==> src/rtl/mux_scan_n.sv <==
// Registered N-channel, W-bit multiplexer. In manual mode an external select picks the channel;
// in scan mode the block steps through the channels itself, staying DWELL cycles on each.
module mux_scan_n #(
  parameter int N     = 4,
  parameter int W     = 1,
  parameter int SW    = 2,
  parameter int DWELL = 8
) (
  input  logic            clk,
  input  logic            rst,
  input  logic            en,
  input  logic            mode,
  input  logic [SW-1:0]   S,
  input  logic [N*W-1:0]  D,
  output logic [W-1:0]    Q,
  output logic [SW-1:0]   ch,
  output logic            sel_err,
  output logic            ch_valid
);

  localparam int CW              = (DWELL > 1) ? $clog2(DWELL) : 1;
  localparam int NCH             = 1 << SW;
  localparam logic [SW-1:0] LAST_CH  = SW'(N - 1);
  localparam logic [CW-1:0] LAST_CNT = CW'(DWELL - 1);

  // The table covers every select code, so indexing by any SW-bit value stays in range;
  // codes at or above N read as zero but are never latched into Q.
  logic [W-1:0] chan [NCH];

  generate
    for (genvar gi = 0; gi < NCH; gi++) begin : g_chan
      if (gi < N) begin : g_live
        assign chan[gi] = D[gi*W +: W];
      end else begin : g_pad
        assign chan[gi] = '0;
      end
    end
  endgenerate

  logic [W-1:0]  q_reg;
  logic [SW-1:0] ch_reg;
  logic          err_reg;
  logic          chv_reg;
  logic [CW-1:0] cnt_reg;
  logic [SW-1:0] ch_next;
  logic          s_ok;

  assign s_ok    = (32'(S) < 32'(N));
  assign ch_next = (ch_reg == LAST_CH) ? '0 : ch_reg + SW'(1);

  always_ff @(posedge clk) begin
    if (rst) begin
      q_reg   <= '0;
      ch_reg  <= '0;
      err_reg <= 1'b0;
      chv_reg <= 1'b0;
      cnt_reg <= '0;
    end else if (!en) begin
      chv_reg <= 1'b0;
    end else if (!mode) begin
      // Manual: the counter is kept at zero so a later switch to scan gets a full dwell.
      cnt_reg <= '0;
      if (s_ok) begin
        q_reg   <= chan[S];
        ch_reg  <= S;
        err_reg <= 1'b0;
        chv_reg <= (S != ch_reg);
      end else begin
        err_reg <= 1'b1;
        chv_reg <= 1'b0;
      end
    end else begin
      err_reg <= 1'b0;
      if (cnt_reg == LAST_CNT) begin
        cnt_reg <= '0;
        ch_reg  <= ch_next;
        q_reg   <= chan[ch_next];
        chv_reg <= 1'b1;
      end else begin
        cnt_reg <= cnt_reg + CW'(1);
        q_reg   <= chan[ch_reg];
        chv_reg <= 1'b0;
      end
    end
  end

  assign Q        = q_reg;
  assign ch       = ch_reg;
  assign sel_err  = err_reg;
  assign ch_valid = chv_reg;

endmodule

==> config.mk <==
export PLATFORM = ihp-sg13g2
export DESIGN_NAME = mux_scan_n
export DESIGN_NICKNAME = d
export VERILOG_FILES = /design/src/rtl/mux_scan_n.sv
export SDC_FILE = /design/constraint.sdc
export NUM_CORES = 1
export LEC_CHECK = 0
export ABC_AREA = 1
export BUFFER_PORTS_ARGS = -buffer_cell sg13g2_buf_2
export CAP_MARGIN = 20
export CORE_AREA = 18 18 81 84
export CTS_BUF_LIST = sg13g2_buf_4 sg13g2_buf_8
export DETAILED_ROUTE_END_ITERATION = 12
export DIE_AREA = 0 0 99 102
export PLACE_DENSITY = 0.41
export SYNTH_ARGS = -nofsm -noshare
export SYNTH_HDL_FRONTEND = slang
export SYNTH_SLANG_ARGS = --single-unit
==> constraint.sdc <==
create_clock -name clk -period 0.8 [get_ports clk]
set_input_delay 0.08 -clock clk [delete_from_list [all_inputs] [get_ports clk]]
set_output_delay 0.08 -clock clk [all_outputs]
set_load 0.02 [all_outputs]
==> metrics, run 1 <==
status=finished, final reports clean; fillers=300; Setup Slack @ Placement=37.8 ps; Metal3 routed WL=728 um; Crit Path Class=reg -> reg; Synth area leaders=dfrbpq_1, a21oi_1, nand2_1; Initial Util=0.230; Final Core Density=0.295; Clock Skew=4.78 ps; CP startpoint kind=flip-flop; reg2reg start=ch[0]$_SDFFE_PP0P_; total gr overflow=0; Yosys cell types=21; Worst Setup SP=ch[0]$_SDFFE_PP0P_; yosys synthesis warning count=1; GP Congestion=0.460; # H-tree levels=1; Die W=99 um; Crit. End Element=flip-flop; pwr/cell area=735 nW/um^2; final hold violations=0; post-route ant nets=0; Seq/Total Area, Yosys=0.372; detailed placement HPWL=1.51 mm; Clk pwr share=0.262; Worst-path clk slew=40 ps; Net Sw Frac=0.199; Setup violations, final=0; DRT Pass-1 Iters=4; CTS Root Buffer Type=buf_4; Via Count=525; Metal4 routed WL=15 um; clk buf depth=2; Slew Viols, Final=0; CTS tree=done; vias in the first global route=529; Clock Sinks=7; Post-Syn Instances=76; IO buf count=13; Routed WL per cell=17.2 um; hold crit path type=in -> reg; tap cells=0; core footprint=4010 um^2; Worst Tran Pin Value=151 ps; drc violations=0; largest net degree at the start of global routing=9; max-fanout violation count=0; Max VDD drop=3.72 mV; final worst-path cycle share=0.941; area of the die=10100 um^2; fmax=1330 MHz; DRT Wirelength=1.81 mm; cts bufs inserted=3; final worst slack=47.0 ps; critical path fanouts, max=7; worst path required time=840 ps; ant diodes=0; post-synthesis cell area=922 um^2; Comb power frac=0.156; average size of a mapped cell=12.1 um^2; worst skew pair latency=160 ps; Iter 0 DRT Violations=31; # rows=17; Synth Register Bits=7; Synth top area share=0.372; Max-Cap Viols=0; fraction of layout cells with a size suffix above 1=0.238; IO Pins=15; initial antenna violation count=0; GRT Util Overall=0.0283; fin crit period=753 ps; most common cell after layout, fill and taps aside=buf_2; max_slew headroom=0.940; internal power=694 uW; leakage=177 nW; Die Y=102 um; first-pass GRT wire length=2.97 mm; CP Data Arrival Time=800 ps; Area Overhead vs Synth=28.1%; P_sw=173 uW; post-synth top area cell=dfrbpq_1; RSZ-0062 raised after global routing=true; Nets=116; wire length on Metal2=1.06 mm; max FFs per register=3; sequential power share=0.582; min-delay src=rst; most frequent cells in the layout=buf_2, nand2_1, inv_1, nor2_1, a21oi_1; via/cell ratio=5.00
==> cell usage after synthesis <==
master    count
inv_4         1
xor2_1        1
o21ai_1       6
a21oi_2       1
inv_1         9
nor3_1        3
inv_2         1
nand2b_1      2
buf_8         1
buf_1         1
tielo         1
a21oi_1      10
tiehi         1
nand3_1       5
nor4_1        1
nor2_1       11
nand2_1      11
nand2_2       1
nor2_2        1
dfrbpq_1      7
buf_2         1
==> worst paths after layout <==
check             depth (start not counted)  slack [ps]                      end
setup / recovery                          7          50           Q$_SDFFE_PP0P_
hold / removal                            2          60  cnt_reg[0]$_SDFFE_PP0P_
setup reg to reg                          7          50           Q$_SDFFE_PP0P_
hold reg to reg                           2         290  cnt_reg[2]$_SDFFE_PP0P_
==> final cells by class <==
class | instances | area [um^2] | share of cell area
Multi-Input combinational cell | 53 | 461 | 0.390
Sequential cell | 7 | 347 | 0.293
Timing Repair Buffer | 22 | 200 | 0.169
Inverter | 11 | 67.1 | 0.0568
Tie cell | 8 | 58.1 | 0.0492
Clock buffer | 3 | 43.5 | 0.0369
Clock inverter | 1 | 5.44 | 0.00461
==> stage by stage <==
step,area (um^2),hold slack [ps],std cells,TNS [ps],total power [mW]
4_1_cts,1170,63.6,104,0,0.872
3_5_place_dp,1120,239,100,0,0.642
2_1_floorplan,965,139,82,0,0.589
5_1_grt,1180,69.8,105,-47.5,0.913
6_report,1180,64.7,105,0,0.868
3_3_place_gp,1120,238,100,0,0.645
==> logic make-up (layout without fill, tap and decap cells) <==
kind of cell | count (synthesis) | in the layout | synth area share
simple gates | 35 | 35 | 0.307
compound gates | 17 | 17 | 0.173
other cells | 2 | 8 | 0.0157
flops | 7 | 7 | 0.372
xor+xnor | 1 | 1 | 0.0157
buf+inv | 14 | 37 | 0.116
==> power by group through the flow <==
stage	Sequential [mW]	Clock (mW)	Combinational, mW
finish	0.505	0.227	0.136
global route	0.506	0.251	0.156
detailed placement	0.507	0	0.135
CTS	0.503	0.233	0.136
global placement	0.508	0	0.138
floorplan	0.514	0	0.0753
==> metal layers <==
layer / vias to the layer above / GRT usage / part of all wire
Metal5: - / 0 / 0.0055
Metal4: 4 / 0 / 0.0083
Metal3: 12 / 0.0457 / 0.40
Metal2: 210 / 0.0696 / 0.58
Metal1: 299 / - / -
==> worst max-delay path, stage by stage (launching register included) <==
cell and delay (ps):
dfrbpq_2 190, buf_8 80, nor2_1 40, nor2_1 50, nand2_1 80, nand3_1 50, nand3_1 70, a21oi_1 70
==> repair_timing <==
item | CTS | global route
setup buffers | 0 | 1
hold buffers | 0 | 0
resized for setup | 0 | 3
setup endpoints to repair | 0 | 4
(Power assumes the default switching activity.)
==> inputs of run 2 (changes only) <==
--- a/config.mk
+++ b/config.mk
@@ -13,6 +13,8 @@
 export DETAILED_ROUTE_END_ITERATION = 12
 export DIE_AREA = 0 0 99 102
 export PLACE_DENSITY = 0.41
+export REMOVE_ABC_BUFFERS = 1
+export SKIP_LAST_GASP = 1
 export SYNTH_ARGS = -nofsm -noshare
 export SYNTH_HDL_FRONTEND = slang
 export SYNTH_SLANG_ARGS = --single-unit
==> run 2 against run 1 <==
Effect of this change: combinational power barely moved; register-to-register slack got worse by 30 ps; clock skew fell by 1.9 ps; die area did not move; hold slack improved by 2.5 ps; non-clock buffer count rose by 2; via count fell by 1.3%; final area rose by 2.6%; fmax fell by 3.4%; highest routed layer is now Metal4.
==> metrics, run 2 (synthesis gave the netlist of run 1 again) <==
status=finished, final reports clean; Net Sw Frac=0.208; final worst-path cycle share=0.975; clk buf depth=2; Area Overhead vs Synth=31.5%; Pwr Total=878 uW; first-pass GRT wire length=3.12 mm; Worst Reg-to-Reg Cells=4; Crit path max-delay family=simple AND/OR/NAND/NOR gates; DRT Pass-1 Iters=4; via/cell ratio=4.84; crit path cell chain=buf_1 -> xor2_1 -> nor4_1 -> nor3_2; CP Data Arrival Time=820 ps; max_slew headroom=0.915; Max VDD drop=3.62 mV; P_sw=183 uW; fraction of layout cells with a size suffix above 1=0.262; slowest cell on the critical path=dfrbpq_1; worst path required time=840 ps; worst skew pair latency=160 ps; Buffers & Inverters on Critical Path=1; Clk pwr share=0.268; hold crit path type=in -> reg; Nets=118; Crit. End Element=flip-flop; IO buf count=13; drc violations=0; GRT Util Overall=0.0294; most common cell after layout, fill and taps aside=buf_2; RSZ-0062 raised after global routing=true; Comb power frac=0.158; # rows=17; max-fanout violation count=0; leakage=176 nW; ant diodes=0; DRT Wirelength=1.89 mm; Slew Viols, Final=0; Die Y=102 um; sequential power share=0.573; largest net degree at the start of global routing=9; Worst Tran Pin Value=213 ps; total gr overflow=0; Via Count=518; IO Pins=15; Clock Skew=2.83 ps; fmax=1280 MHz; initial antenna violation count=0; vias in the first global route=540; worst hold path stage count=2; CTS tree=done; final hold slack=67.2 ps; detailed placement HPWL=1.58 mm; tap cells=0; pwr/cell area=724 nW/um^2; max incr delay on CP=190 ps; Clock Sinks=7; max FFs per register=3; Iter 0 DRT Violations=43; Max-Cap Viols=0; Routed WL per cell=17.6 um; final hold violations=0; core footprint=4010 um^2; CP startpoint kind=flip-flop; GP Congestion=0.449; Die W=99 um; # H-tree levels=1; Initial Util=0.230; CTS Root Buffer Type=buf_4; hold_buf cts=0; post-route ant nets=0; Crit Path Class=reg -> reg; area of the die=10100 um^2; most frequent cells in the layout=buf_2, nand2_1, inv_1, buf_1; Setup violations, final=0; critical path fanouts, max=3; critical path depth=4; internal power=695 uW; Worst-path clk slew=30 ps; cts bufs inserted=3; fin crit period=780 ps
run 2: layout make-up:
cell class,instances,area (um^2)
Inverter,11,67.1
Clock inverter,1,5.44
Timing Repair Buffer,24,214
Sequential cell,7,347
Fill cell,293,2800
Clock buffer,3,43.5
Multi-Input combinational cell,53,477
Tie cell,8,58.1
run 2: path summary, 6_finish.rpt:
path                                                 to  slack [ps]               startpoint
worst min register to register  cnt_reg[2]$_SDFFE_PP0P_         290  cnt_reg[2]$_SDFFE_PP0P_
worst max register to register      ch_valid$_SDFF_PP0_          20       ch[0]$_SDFFE_PP0P_
worst min-delay path                ch_valid$_SDFF_PP0_          70                      rst
worst max-delay path                ch_valid$_SDFF_PP0_          20       ch[0]$_SDFFE_PP0P_
run 2: metrics by stage:
stage / utilization / std cells / cell area (um^2) / setup WS (ps) / setup TNS, ps
after global routing: 0.302 / 107 / 1210 / -39.8 / -81.3
final: 0.302 / 107 / 1210 / 20.3 / 0
after detailed placement: 0.281 / 101 / 1120 / 7.08 / 0
after floorplan: - / 79 / 925 / -25.8 / -25.8
after CTS: 0.296 / 107 / 1190 / 2.52 / 0
after global placement: 0.281 / 101 / 1120 / 23.5 / 0
run 2: timing repair:
action / CTS / global route
endpoints found under the setup margin: 1 / 4
pin swaps: 2 / 7
hold endpoints to repair: 0 / 0
setup buffers: 2 / 0
resized for setup: 0 / 6
run 2: layer usage:
layer	vias up	track usage	wire length [um]
Metal4	0	0	6
Metal3	4	0.0487	883
Metal1	303	-	-
Metal5	-	0	0
Metal2	211	0.0710	996
run 2: power groups by stage:
stage	Combinational [mW]	Sequential, mW	Clock (mW)
finish	0.139	0.504	0.236
global placement	0.138	0.506	0
detailed placement	0.135	0.507	0
floorplan	0.0593	0.518	0
global route	0.158	0.504	0.267
CTS	0.137	0.501	0.247
